$ cat src/rtl/ifft_r2sdf_stage_pkg.sv
// Shared types, constants and round/saturate helpers for the FFT/IFFT datapath.
//   DW      : signed width of every real/imag sample
//   TW_W    : signed twiddle width, Q1.(TW_W-1)
//   cplx_t  : packed complex sample {re, im}
//   sat_dw  : saturate a wide accumulator to DW bits
//   half_round : (x + 1) >>> 1 with saturation to DW bits
package ifft_r2sdf_stage_pkg;

    localparam int unsigned DW    = 21;
    localparam int unsigned TW_W  = 16;
    localparam int unsigned BW    = DW + 2;          // butterfly add/sub width
    localparam int unsigned ACC_W = DW + TW_W + 2;   // complex-multiply accumulator width

    localparam logic signed [TW_W-1:0] TW_ONE = {1'b0, {(TW_W-1){1'b1}}};
    localparam logic signed [DW-1:0]   DW_MAX = {1'b0, {(DW-1){1'b1}}};
    localparam logic signed [DW-1:0]   DW_MIN = {1'b1, {(DW-1){1'b0}}};
    localparam logic signed [ACC_W-1:0] RND   = ACC_W'(1) <<< (TW_W - 2);

    typedef struct packed {
        logic signed [DW-1:0] re;
        logic signed [DW-1:0] im;
    } cplx_t;

    // Twiddle-address width; a DEPTH of 1 still gets a 1-bit address port.
    function automatic int unsigned addr_w(input int unsigned depth);
        return (depth > 1) ? $clog2(depth) : 1;
    endfunction

    function automatic logic signed [DW-1:0] sat_dw(input logic signed [ACC_W-1:0] x);
        logic signed [DW-1:0] r;
        if (x > ACC_W'(DW_MAX)) begin
            r = DW_MAX;
        end else if (x < ACC_W'(DW_MIN)) begin
            r = DW_MIN;
        end else begin
            r = DW'(x);
        end
        return r;
    endfunction

    // Halving with round-half-up; only a-b at the extreme corner can exceed DW bits.
    function automatic logic signed [DW-1:0] half_round(input logic signed [BW-1:0] x);
        logic signed [BW-1:0] h;
        h = (x + BW'(1)) >>> 1;
        return sat_dw(ACC_W'(h));
    endfunction

endpackage

$ cat src/rtl/ifft_r2sdf_stage_if.sv
// Streaming sample / twiddle-ROM bundle of one R2SDF IFFT stage.
//   in_valid/in_re/in_im    : upstream sample stream
//   tw_addr/tw_re/tw_im     : twiddle ROM lookup (address out, data back same cycle)
//   out_valid/out_re/out_im : downstream sample stream
// master = environment side (upstream source, ROM, sink); slave = the stage.
interface ifft_r2sdf_stage_if #(
    parameter int unsigned DEPTH = 4
);
    import ifft_r2sdf_stage_pkg::*;

    localparam int unsigned AW = addr_w(DEPTH);

    logic                   in_valid;
    logic signed [DW-1:0]   in_re;
    logic signed [DW-1:0]   in_im;
    logic [AW-1:0]          tw_addr;
    logic signed [TW_W-1:0] tw_re;
    logic signed [TW_W-1:0] tw_im;
    logic                   out_valid;
    logic signed [DW-1:0]   out_re;
    logic signed [DW-1:0]   out_im;

    modport master (
        output in_valid, in_re, in_im, tw_re, tw_im,
        input  tw_addr, out_valid, out_re, out_im
    );

    modport slave (
        input  in_valid, in_re, in_im, tw_re, tw_im,
        output tw_addr, out_valid, out_re, out_im
    );

endinterface

$ cat src/rtl/ifft_r2sdf_stage_cmul_round_sat.sv
// Conjugate complex multiply y = d * conj(w), rounded and saturated to DW bits.
//   d_i     : complex difference sample
//   w_re_i  : forward twiddle real part, Q1.(TW_W-1)
//   w_im_i  : forward twiddle imag part (conjugated here)
//   y_c_o   : combinational result
module cmul_round_sat
    import ifft_r2sdf_stage_pkg::*;
(
    input  cplx_t                  d_i,
    input  logic signed [TW_W-1:0] w_re_i,
    input  logic signed [TW_W-1:0] w_im_i,
    output cplx_t                  y_c_o
);

    logic signed [ACC_W-1:0] acc_re;
    logic signed [ACC_W-1:0] acc_im;

    // re = dr*wr + di*wi ; im = di*wr - dr*wi, both carrying the half-LSB round term
    assign acc_re = ACC_W'(d_i.re) * ACC_W'(w_re_i) + ACC_W'(d_i.im) * ACC_W'(w_im_i) + RND;
    assign acc_im = ACC_W'(d_i.im) * ACC_W'(w_re_i) - ACC_W'(d_i.re) * ACC_W'(w_im_i) + RND;

    assign y_c_o.re = sat_dw(acc_re >>> (TW_W - 1));
    assign y_c_o.im = sat_dw(acc_im >>> (TW_W - 1));

endmodule

$ cat src/rtl/ifft_r2sdf_stage.sv
// One streaming radix-2 single-path delay-feedback DIF stage of the inverse FFT.
//   clk : rising-edge clock
//   rst : synchronous active-high reset
//   bus : slave side of ifft_r2sdf_stage_if (sample in, twiddle ROM, sample out)
// Fill phase stores the input and emits the previous frame's difference on the
// twiddle path; butterfly phase emits the halved sum and stores the halved
// difference. Two registered stages: select/twiddle capture, then multiply.
module ifft_r2sdf_stage
    import ifft_r2sdf_stage_pkg::*;
#(
    parameter int unsigned DEPTH = 4
) (
    input  logic              clk,
    input  logic              rst,
    ifft_r2sdf_stage_if.slave bus
);

    localparam int unsigned AW = addr_w(DEPTH);
    localparam int unsigned CW = $clog2(2 * DEPTH);

    logic [CW-1:0] cnt_q, cnt_d;
    logic          primed_q, primed_d;
    logic          phase;
    logic          accept;

    cplx_t in_s, pop, push;
    cplx_t sum_c, diff_c;

    logic                   s1_valid_q, s1_valid_d;
    logic                   s1_diff_q, s1_diff_d;
    cplx_t                  s1_data_q, s1_data_d;
    logic signed [TW_W-1:0] s1_w_re_q, s1_w_re_d;
    logic signed [TW_W-1:0] s1_w_im_q, s1_w_im_d;

    logic  out_valid_q, out_valid_d;
    cplx_t out_q, out_d;
    cplx_t cm_y;

    assign accept  = bus.in_valid;
    assign phase   = cnt_q[CW-1];
    assign in_s.re = bus.in_re;
    assign in_s.im = bus.in_im;

    // Twiddle index is the in-phase position; with DEPTH=1 only k=0 exists.
    generate
        if (DEPTH == 1) begin : g_tw_one
            assign bus.tw_addr = '0;
        end else begin : g_tw_idx
            assign bus.tw_addr = cnt_q[AW-1:0];
        end
    endgenerate

    // Delay line of DEPTH samples advancing once per accepted input.
    generate
        if (DEPTH <= 8) begin : g_sr
            cplx_t dl_q [DEPTH];
            always_ff @(posedge clk) begin
                if (accept) begin
                    dl_q[0] <= push;
                    for (int i = 1; i < int'(DEPTH); i++) begin
                        dl_q[i] <= dl_q[i-1];
                    end
                end
            end
            assign pop = dl_q[DEPTH-1];
        end else begin : g_ram
            // Read-before-write at the same slot gives exactly DEPTH accepts of delay.
            cplx_t ram_q [DEPTH];
            always_ff @(posedge clk) begin
                if (accept) begin
                    ram_q[cnt_q[AW-1:0]] <= push;
                end
            end
            assign pop = ram_q[cnt_q[AW-1:0]];
        end
    endgenerate

    // Butterfly on delay pop (a) and input (b), halved per stage.
    assign sum_c.re  = half_round(BW'(pop.re) + BW'(in_s.re));
    assign sum_c.im  = half_round(BW'(pop.im) + BW'(in_s.im));
    assign diff_c.re = half_round(BW'(pop.re) - BW'(in_s.re));
    assign diff_c.im = half_round(BW'(pop.im) - BW'(in_s.im));

    cmul_round_sat u_cmul (
        .d_i    (s1_data_q),
        .w_re_i (s1_w_re_q),
        .w_im_i (s1_w_im_q),
        .y_c_o  (cm_y)
    );

    // Next-state: counter/priming, stage-1 select, stage-2 twiddle or bypass.
    always_comb begin
        cnt_d       = cnt_q;
        primed_d    = primed_q;
        push        = in_s;
        s1_valid_d  = 1'b0;
        s1_diff_d   = s1_diff_q;
        s1_data_d   = s1_data_q;
        s1_w_re_d   = s1_w_re_q;
        s1_w_im_d   = s1_w_im_q;
        out_valid_d = s1_valid_q;
        out_d       = out_q;

        if (accept) begin
            cnt_d     = cnt_q + CW'(1);
            s1_w_re_d = bus.tw_re;
            s1_w_im_d = bus.tw_im;
            if (phase) begin
                primed_d   = 1'b1;
                push       = diff_c;
                s1_valid_d = 1'b1;
                s1_diff_d  = 1'b0;
                s1_data_d  = sum_c;
            end else begin
                // Pops before the first butterfly after reset hold stale data.
                push       = in_s;
                s1_valid_d = primed_q;
                s1_diff_d  = 1'b1;
                s1_data_d  = pop;
            end
        end

        if (s1_valid_q) begin
            out_d = s1_diff_q ? cm_y : s1_data_q;
        end
    end

    always_ff @(posedge clk) begin
        if (rst) begin
            cnt_q       <= '0;
            primed_q    <= 1'b0;
            s1_valid_q  <= 1'b0;
            s1_diff_q   <= 1'b0;
            s1_data_q   <= '0;
            s1_w_re_q   <= '0;
            s1_w_im_q   <= '0;
            out_valid_q <= 1'b0;
            out_q       <= '0;
        end else begin
            cnt_q       <= cnt_d;
            primed_q    <= primed_d;
            s1_valid_q  <= s1_valid_d;
            s1_diff_q   <= s1_diff_d;
            s1_data_q   <= s1_data_d;
            s1_w_re_q   <= s1_w_re_d;
            s1_w_im_q   <= s1_w_im_d;
            out_valid_q <= out_valid_d;
            out_q       <= out_d;
        end
    end

    assign bus.out_valid = out_valid_q;
    assign bus.out_re    = out_q.re;
    assign bus.out_im    = out_q.im;

endmodule

$ cat src/flat_wrapper.sv
// flat-port wrapper written by rule: the top's interface ports become plain ports
module ifft_r2sdf_stage_flat import ifft_r2sdf_stage_pkg::*;
#(
    parameter int unsigned DEPTH = 4
)
  (clk, rst, bus_in_valid, bus_in_re, bus_in_im, bus_tw_re, bus_tw_im, bus_tw_addr, bus_out_valid, bus_out_re, bus_out_im);
  ifft_r2sdf_stage_if #(.DEPTH(DEPTH)) bus_i ();
  input  logic clk;
  input  logic rst;
  input wire logic [$bits(bus_i.in_valid)-1:0] bus_in_valid;
  input wire logic [$bits(bus_i.in_re)-1:0] bus_in_re;
  input wire logic [$bits(bus_i.in_im)-1:0] bus_in_im;
  input wire logic [$bits(bus_i.tw_re)-1:0] bus_tw_re;
  input wire logic [$bits(bus_i.tw_im)-1:0] bus_tw_im;
  output wire logic [$bits(bus_i.tw_addr)-1:0] bus_tw_addr;
  output wire logic [$bits(bus_i.out_valid)-1:0] bus_out_valid;
  output wire logic [$bits(bus_i.out_re)-1:0] bus_out_re;
  output wire logic [$bits(bus_i.out_im)-1:0] bus_out_im;
  assign bus_i.in_valid = bus_in_valid;
  assign bus_i.in_re = bus_in_re;
  assign bus_i.in_im = bus_in_im;
  assign bus_i.tw_re = bus_tw_re;
  assign bus_i.tw_im = bus_tw_im;
  assign bus_tw_addr = bus_i.tw_addr;
  assign bus_out_valid = bus_i.out_valid;
  assign bus_out_re = bus_i.out_re;
  assign bus_out_im = bus_i.out_im;
  ifft_r2sdf_stage #(.DEPTH(DEPTH)) u_core (.clk(clk), .rst(rst), .bus(bus_i));
endmodule
$ cat config.mk
export PLATFORM = ihp-sg13g2
export DESIGN_NAME = ifft_r2sdf_stage_flat
export DESIGN_NICKNAME = d
export VERILOG_FILES = /design/src/rtl/ifft_r2sdf_stage_pkg.sv /design/src/rtl/ifft_r2sdf_stage_if.sv /design/src/rtl/ifft_r2sdf_stage_cmul_round_sat.sv /design/src/rtl/ifft_r2sdf_stage.sv /design/src/flat_wrapper.sv
export SDC_FILE = /design/constraint.sdc
export NUM_CORES = 2
export LEC_CHECK = 0
export BUFFER_PORTS_ARGS = -buffer_cell sg13g2_buf_2
export CORE_AREA = 18 18 564 513
export CTS_BUF_LIST = sg13g2_buf_4
export DETAILED_ROUTE_END_ITERATION = 10
export DIE_AREA = 0 0 582 531
export GPL_TIMING_DRIVEN = 0
export PLACE_DENSITY_LB_ADDON = 0.25
export RECOVER_POWER = 100
export SYNTH_ARGS = -nofsm -noshare
export SYNTH_HDL_FRONTEND = slang
export SYNTH_SLANG_ARGS = --single-unit
$ cat constraint.sdc
create_clock -name clk -period 5.1 [get_ports clk]
set_input_delay 0.765 -clock clk [delete_from_list [all_inputs] [get_ports clk]]
set_output_delay 0.765 -clock clk [all_outputs]
set_load 0.01 [all_outputs]
# After elaboration in Yosys (flattened, before gate mapping)
# Memory sizes are Yosys's and may differ from the RTL's.
# Cells that the tools add are included.
[classes]
addsub = 13
mul = 4
magnitude_cmp = 12
n_mux = 20
n_bitwise = 1
n_reduce_logical = 1
[ops]
columns = ["cell", "n"]
rows = [
  ["21-bit 2-to-1 mux", 12],
  ["42-bit 2-to-1 mux", 4],
  ["21-bit by 16-bit multiplier with 37-bit output", 4],
  ["22-bit by 2-bit adder with 23-bit output, second input constant", 4],
  ["22-bit by 21-bit > comparator with 1-bit output, second input constant", 4],
  ["22-bit by 21-bit less-than comparator with 1-bit output, second input constant", 4],
  ["38-bit by 16-bit adder with 39-bit output, second input constant", 2],
  ["24-bit by 21-bit > comparator with 1-bit output, second input constant", 2],
  ["24-bit by 21-bit less-than comparator with 1-bit output, second input constant", 2],
  ["21-bit by 21-bit adder with 22-bit output", 2],
  ["21-bit by 21-bit subtractor with 22-bit output", 2],
  ["37-bit by 37-bit adder with 38-bit output", 1],
  ["37-bit by 37-bit subtractor with 38-bit output", 1],
  ["1-bit 2-to-1 mux", 4],
  ["3-bit by 1-bit adder with 3-bit output, second input constant", 1],
  ["2-bit OR reduction", 1],
  ["1-bit inverter", 1],
]
[totals]
register_bits = 123
ramBits = 168
input_bits = 77
out_inout_bits = 45
wordCells = 63
mem_count = 1
[mem_list]
columns = ["memory", "words", "width", "rd", "rd_clocked_by_memory_dff", "wr", "line_no", "text"]
rows = [
  ["u_core.g_sr.dl_q", 4, 42, 4, 0, 4, "ifft_r2sdf_stage.sv:56", "cplx_t dl_q [DEPTH];"],
]

# Longest topological paths before layout
[depth]
depth_word = 7
mapped_depth = 55
mapped_depth_nobuf = 37

# By module
# A second synthesis with hierarchy kept.
[hier_totals]
hier_cells = 15307
hier_area_um2 = 168015.2
[modules_own_cells]
columns = ["mod", "instances", "cells_per_inst", "area_per_inst_um2", "seq_area_each_um2"]
rows = [
  ["cmul_round_sat", 1, 12945, 133900.3, 0.0],
  ["ifft_r2sdf_stage", 1, 2362, 34114.9, 14255.7],
]

# Worst setup path before layout
# Ideal clock, no wire load.
[synth_path]
path_type = "flip-flop to flip-flop"
startpoint = "register u_core.s1_w_im_q[4]"
endpoint = "register u_core.out_q (netlist bit u_core.bus.out_im[12])"
setup_ns = 0.125
arrival_ns = 5.258
t_required_ns = 4.975
slack_ns = -0.283
path_stages_with_launch = 51
n_path_buf = 13
period_less_slack_ns = 5.383
cell_sequence = "dfrbpq_1 -> buf_8 -> buf_8 -> a22oi_1 -> o21ai_1 -> nand3_1 -> nand3_1 -> buf_1 -> xnor2_1 -> xor2_1 -> xnor2_1 -> xnor2_1 -> buf_2 -> xnor2_1 -> xor2_1 -> xnor2_1 -> nor3_1 -> nor4_2 -> [... 15 more ...] -> a221oi_1 -> nand3_1 -> a21o_1 -> buf_4 -> a221oi_1 -> buf_2 -> nand2_1 -> a21oi_2 -> o21ai_1 -> a21oi_2 -> o21ai_1 -> xnor2_1 -> buf_4 -> or2_1 -> buf_8 -> buf_8 -> a221oi_1 -> o21ai_1"
[synth_via]
elab_chain_len = 7
elab_cells_between_ends = 8
cone_classes = "add/sub: 2; mul: 1; order compare: 2; mux: 3"
[synth_lines]
columns = ["element", "line_no", "text"]
rows = [
  ["start: declaration", "ifft_r2sdf_stage.sv:33", "logic signed [TW_W-1:0] s1_w_im_q, s1_w_im_d;"],
  ["start signal: assignment", "ifft_r2sdf_stage.sv:146", "s1_w_im_q <= s1_w_im_d;"],
  ["21-bit by 16-bit multiplier with 37-bit output (*)", "ifft_r2sdf_stage_cmul_round_sat.sv:20", "assign acc_im = ACC_W'(d_i.im) * ACC_W'(w_re_i) - ACC_W'(d_i.re) * ACC_W'(w_im_i) + RND;"],
  ["37-bit by 37-bit subtractor with 38-bit output (*)", "ifft_r2sdf_stage_cmul_round_sat.sv:20", ""],
  ["38-bit by 16-bit adder with 39-bit output (*)", "ifft_r2sdf_stage_cmul_round_sat.sv:20", ""],
  ["24-bit by 21-bit less-than comparator with 1-bit output", "ifft_r2sdf_stage_pkg.sv:33", "end else if (x < ACC_W'(DW_MIN)) begin"],
  ["21-bit 2-to-1 mux", "ifft_r2sdf_stage_pkg.sv:33", ""],
  ["21-bit 2-to-1 mux (*)", "ifft_r2sdf_stage_pkg.sv:31", "if (x > ACC_W'(DW_MAX)) begin"],
  ["42-bit 2-to-1 mux (*)", "ifft_r2sdf_stage.sv:124", "out_d = s1_diff_q ? cm_y : s1_data_q;"],
  ["end signal: assignment", "ifft_r2sdf_stage.sv:148", "out_q <= out_d;"],
  ["end: declaration", "ifft_r2sdf_stage.sv:36", "cplx_t out_q, out_d;"],
]
# Mark *: on every way between the ends. The rest lies on a longest branch, timed or not.
# A chain may end at the register's enable or synchronous reset.

# Final worst setup path
[layout_path]
startpoint = "register u_core.s1_w_re_q[13]"
endpoint = "register u_core.out_q (netlist bit u_core.bus.out_im[13])"
[layout_via]
elab_chain_len = 7
elab_cells_between_ends = 8
cone_classes = "add/sub: 2; mul: 1; order compare: 2; mux: 3"
[layout_lines]
columns = ["element", "line_no", "text"]
rows = [
  ["start: declaration", "ifft_r2sdf_stage.sv:32", "logic signed [TW_W-1:0] s1_w_re_q, s1_w_re_d;"],
  ["start signal: assignment", "ifft_r2sdf_stage.sv:145", "s1_w_re_q <= s1_w_re_d;"],
  ["21-bit by 16-bit multiplier with 37-bit output (*)", "ifft_r2sdf_stage_cmul_round_sat.sv:20", ""],
  ["37-bit by 37-bit subtractor with 38-bit output (*)", "ifft_r2sdf_stage_cmul_round_sat.sv:20", ""],
  ["38-bit by 16-bit adder with 39-bit output (*)", "ifft_r2sdf_stage_cmul_round_sat.sv:20", ""],
  ["24-bit by 21-bit less-than comparator with 1-bit output", "ifft_r2sdf_stage_pkg.sv:33", ""],
  ["21-bit 2-to-1 mux", "ifft_r2sdf_stage_pkg.sv:33", ""],
  ["21-bit 2-to-1 mux (*)", "ifft_r2sdf_stage_pkg.sv:31", ""],
  ["42-bit 2-to-1 mux (*)", "ifft_r2sdf_stage.sv:124", ""],
]
# Marked as above.

==> qor.txt <==
largest net degree at the start of global routing - 9
Simple-Gate Fraction of Synth Area - 0.283
WL final - 611000 um
initial antenna violation count - 8
post-synthesis sequential area ratio - 0.0890
Hold Path End - u_core.g_sr.dl_q[3][3]
router iterations before antenna repair - 11
Final HPWL DP - 488000 um
Rel. slew slack - 0.675
CP Class - reg -> reg
die area - 309000 um2
share of power burned in registers - 0.079
Remaining DRCs - 0
Critical R2R Launch - u_core.s1_w_re_q[13]
Total Nets Final - 16700
Reg2Reg Depth - 53
failing checks - setup timing
Clock Skew - 0.0835 ns
worst min-delay path startpoint - u_core.g_sr.dl_q[2][3]
GRT overflow - 0
final worst slack - -2.21 ns
first-pass GRT wire length - 820000 um
RSZ-0062 raised after global routing - true
post-synthesis mux area share - 0.0221
Via density - 7.03
# setup viols final - 53
max frequency - 0.137 GHz
TritonCTS clock tree - done
maximum VDD drop - 0.0737 V
Area growth syn-to-layout - 17.0%
share of layout cells above drive strength 1 - 0.106
number of synthesized register bits - 291
pre-CTS setup slack - -4.98 ns
CORE AREA - 268000 um2
Clk network pwr share - 0.026
GRT Util Overall - 0.237
Cells after Synth - 14600
Synth top area share - 0.208
required time of the critical path - 5.46 ns
via count - 117000
pin slew with the least headroom to its limit - 0.814 ns
Mapped Avg Cell Area - 11.0 um2
# rows - 130
outcome - complete, but fails checks
critical path peak fanout - 8
CP Data Arrival Time - 7.67 ns
Power Density - 237 nW/um2
Ports - 122
area of the mapped netlist - 160000 um2
Util after Layout - 0.699
setup_tns - -85.25 ns
worst stage delay on the critical path - 0.27 ns
Cell Int Power - 22200 uW
Tmin final - 7.31 ns
startpoint types - flop
Reg area - 14300 um2
combinational group share of total power - 0.894
Worst Setup End Kind - flop
footprint of the multi-input gates - 128000 um2
Max Cap Viol - 0
post-synthesis compound-gate area fraction - 0.214
cell mode on critical path - xnor2_1
Clk Tree Root Cell - buf_4
period utilization - 1.43
Tapcell Cnt - 0
reg2reg end - u_core.bus.out_im[13]
Initial Utilization - 0.597
number of port buffers - 80
commonest non-fill, non-tap cell in the layout - xnor2_1
Final Slew Violations - 0
Net Sw Power - 22100 uW
Fillers - 13600
hold path depth - 2
area leader, netlist - xnor2_1
Sw Ratio - 0.498
max-fanout violation count - 0
post-synth cell types - 37
Placer Congestion - 0.732
clk slew on worst S/H paths - 0.05 ns
largest family of logic cells by synthesized area - simple AND/OR/NAND/NOR gates
clock latency on the worst-skew pair - 0.56 ns
Num CTS Buffers - 61
die height - 531 um
Hold Crit Class - reg -> reg
CP max-delay cell - buf_1
starting DRC count in detailed routing - 16600
ranking of synthesized cells by area - xnor2_1 (21%), nand2_1 (11%), dfrbpq_1 (8.9%)
antenna-violating nets left - 0
xor/xnor share of the synthesized area - 0.272
Fin. Hold Viols - 0
number of global-route vias before repair - 102000
Clock H-tree levels - 3
FF-to-FF setup slack - -2.21 ns
CTS sink count - 291
Chip Width - 582 um
most frequent cells in the layout - xnor2_1 (2300), nand2_1 (2234), buf_1 (2026), o21ai_1 (1549), nor2_1 (1052)
deepest clock path buffer count - 3
cts hold-fix bufs - 0
drt wl/cell - 36.8 um
Leakage - 6.35 uW
yosys warns - 1
[synth_stat cells (all sizes together)]
| cell type | instances |
|---|---|
| buf | 1761 |
| or2 | 329 |
| nor3 | 224 |
| and4 | 19 |
| inv | 359 |
| or3 | 71 |
| xnor2 | 2300 |
| mux2 | 195 |
| a221oi | 136 |
| dfrbpq | 291 |
| or4 | 10 |
| tiehi | 1 |
| and3 | 75 |
| nor2 | 1086 |
| o21ai | 1549 |
| nor2b | 202 |
| a22oi | 363 |
| nand4 | 233 |
| nand3b | 37 |
| a21oi | 1005 |
| a21o | 411 |
| nand3 | 226 |
| nor4 | 32 |
| nand2 | 2344 |
| nand2b | 310 |
| and2 | 343 |
| xor2 | 703 |
[cells by family after synthesis]
logic type,Yosys count
and+or+nand+nor,5541
AOI/OAI and AO/OA,3464
xor gates and xnor gates,3003
buffers and inverters,2120
DFF,291
muxes,195
other,1
[worst max-delay path by stage]
stage	from	to	slack (ns)	depth (start not counted)
3_3_place_gp	u_core.s1_data_q[38]	u_core.bus.out_re[18]	-3.02	43
2_1_floorplan	u_core.s1_w_im_q[4]	u_core.bus.out_im[12]	-0.25	50
5_1_grt	u_core.s1_w_im_q[1]	u_core.bus.out_re[13]	-2.42	53
4_1_cts	u_core.s1_w_im_q[1]	u_core.bus.out_re[8]	-1.84	52
6_report	u_core.s1_w_re_q[13]	u_core.bus.out_im[13]	-2.21	53
3_5_place_dp	u_core.s1_w_im_q[0]	u_core.bus.out_re[8]	-4.98	58
[flip-flops by register name (all words and copies together), names as in the netlist]
signal / cells
u_core.g_sr.dl_q: 168
u_core.s1_data_q: 42
u_core.bus.out_im: 21
u_core.bus.out_re: 21
u_core.s1_w_im_q: 16
u_core.s1_w_re_q: 16
u_core.cnt_q: 3
u_core.bus.out_valid: 1
u_core.out_valid_d: 1
u_core.primed_q: 1
u_core.s1_diff_q: 1
[repair_timing]
item	4_1_cts	5_1_grt
setup buffers	634	240
gates cloned	0	0
resized for setup	1552	307
endpoints found under the hold margin	0	0
pin swaps	477	375
endpoints found under the setup margin	79	89
[through the flow]
| step | std cells | power (uW) | hold slack (ns) | area [um2] |
|---|---|---|---|---|
| after floorplan | 14900 | 27700 | 0.262 | 163000 |
| after global placement | 15000 | 33900 | 0.271 | 163000 |
| after detailed placement | 15700 | 34300 | 0.277 | 169000 |
| after CTS | 16400 | 42200 | 0.273 | 184000 |
| after global routing | 16600 | 46800 | 0.280 | 187000 |
| final | 16600 | 44300 | 0.279 | 187000 |
[power groups by stage]
stage	logic [uW]	clock network [uW]	registers (uW)
2_1_floorplan	24200	0	3500
3_3_place_gp	30400	0	3530
3_5_place_dp	30800	0	3540
4_1_cts	37500	1150	3510
5_1_grt	42000	1250	3530
6_report	39600	1170	3510
[routing by layer]
metal	wire length, um	GRT usage
Metal5	47300	0.0349
Metal4	114000	0.0809
Metal2	202000	0.450
Metal3	248000	0.392
[worst max-delay path: cells and delay by family (launching register included)]
kind,cells,cell delay (ns)
AND/OR/NAND/NOR,11,1.14
buffers and inverters,19,2.43
XOR/XNOR,9,1.54
AO/OA/AOI/OAI,14,1.83
flip-flops,1,0.18
[final cells by class]
type	instances	area share
Sequential cell	291	0.0763
Antenna cell	3	0.0000872
Buffer	1726	0.105
Clock inverter	40	0.00147
Inverter	359	0.0107
Multi-Input combinational cell	12200	0.684
Clock buffer	65	0.00504
Tie cell	291	0.0113
Timing Repair Buffer	1653	0.107
Power figures use the tool's default switching activity.
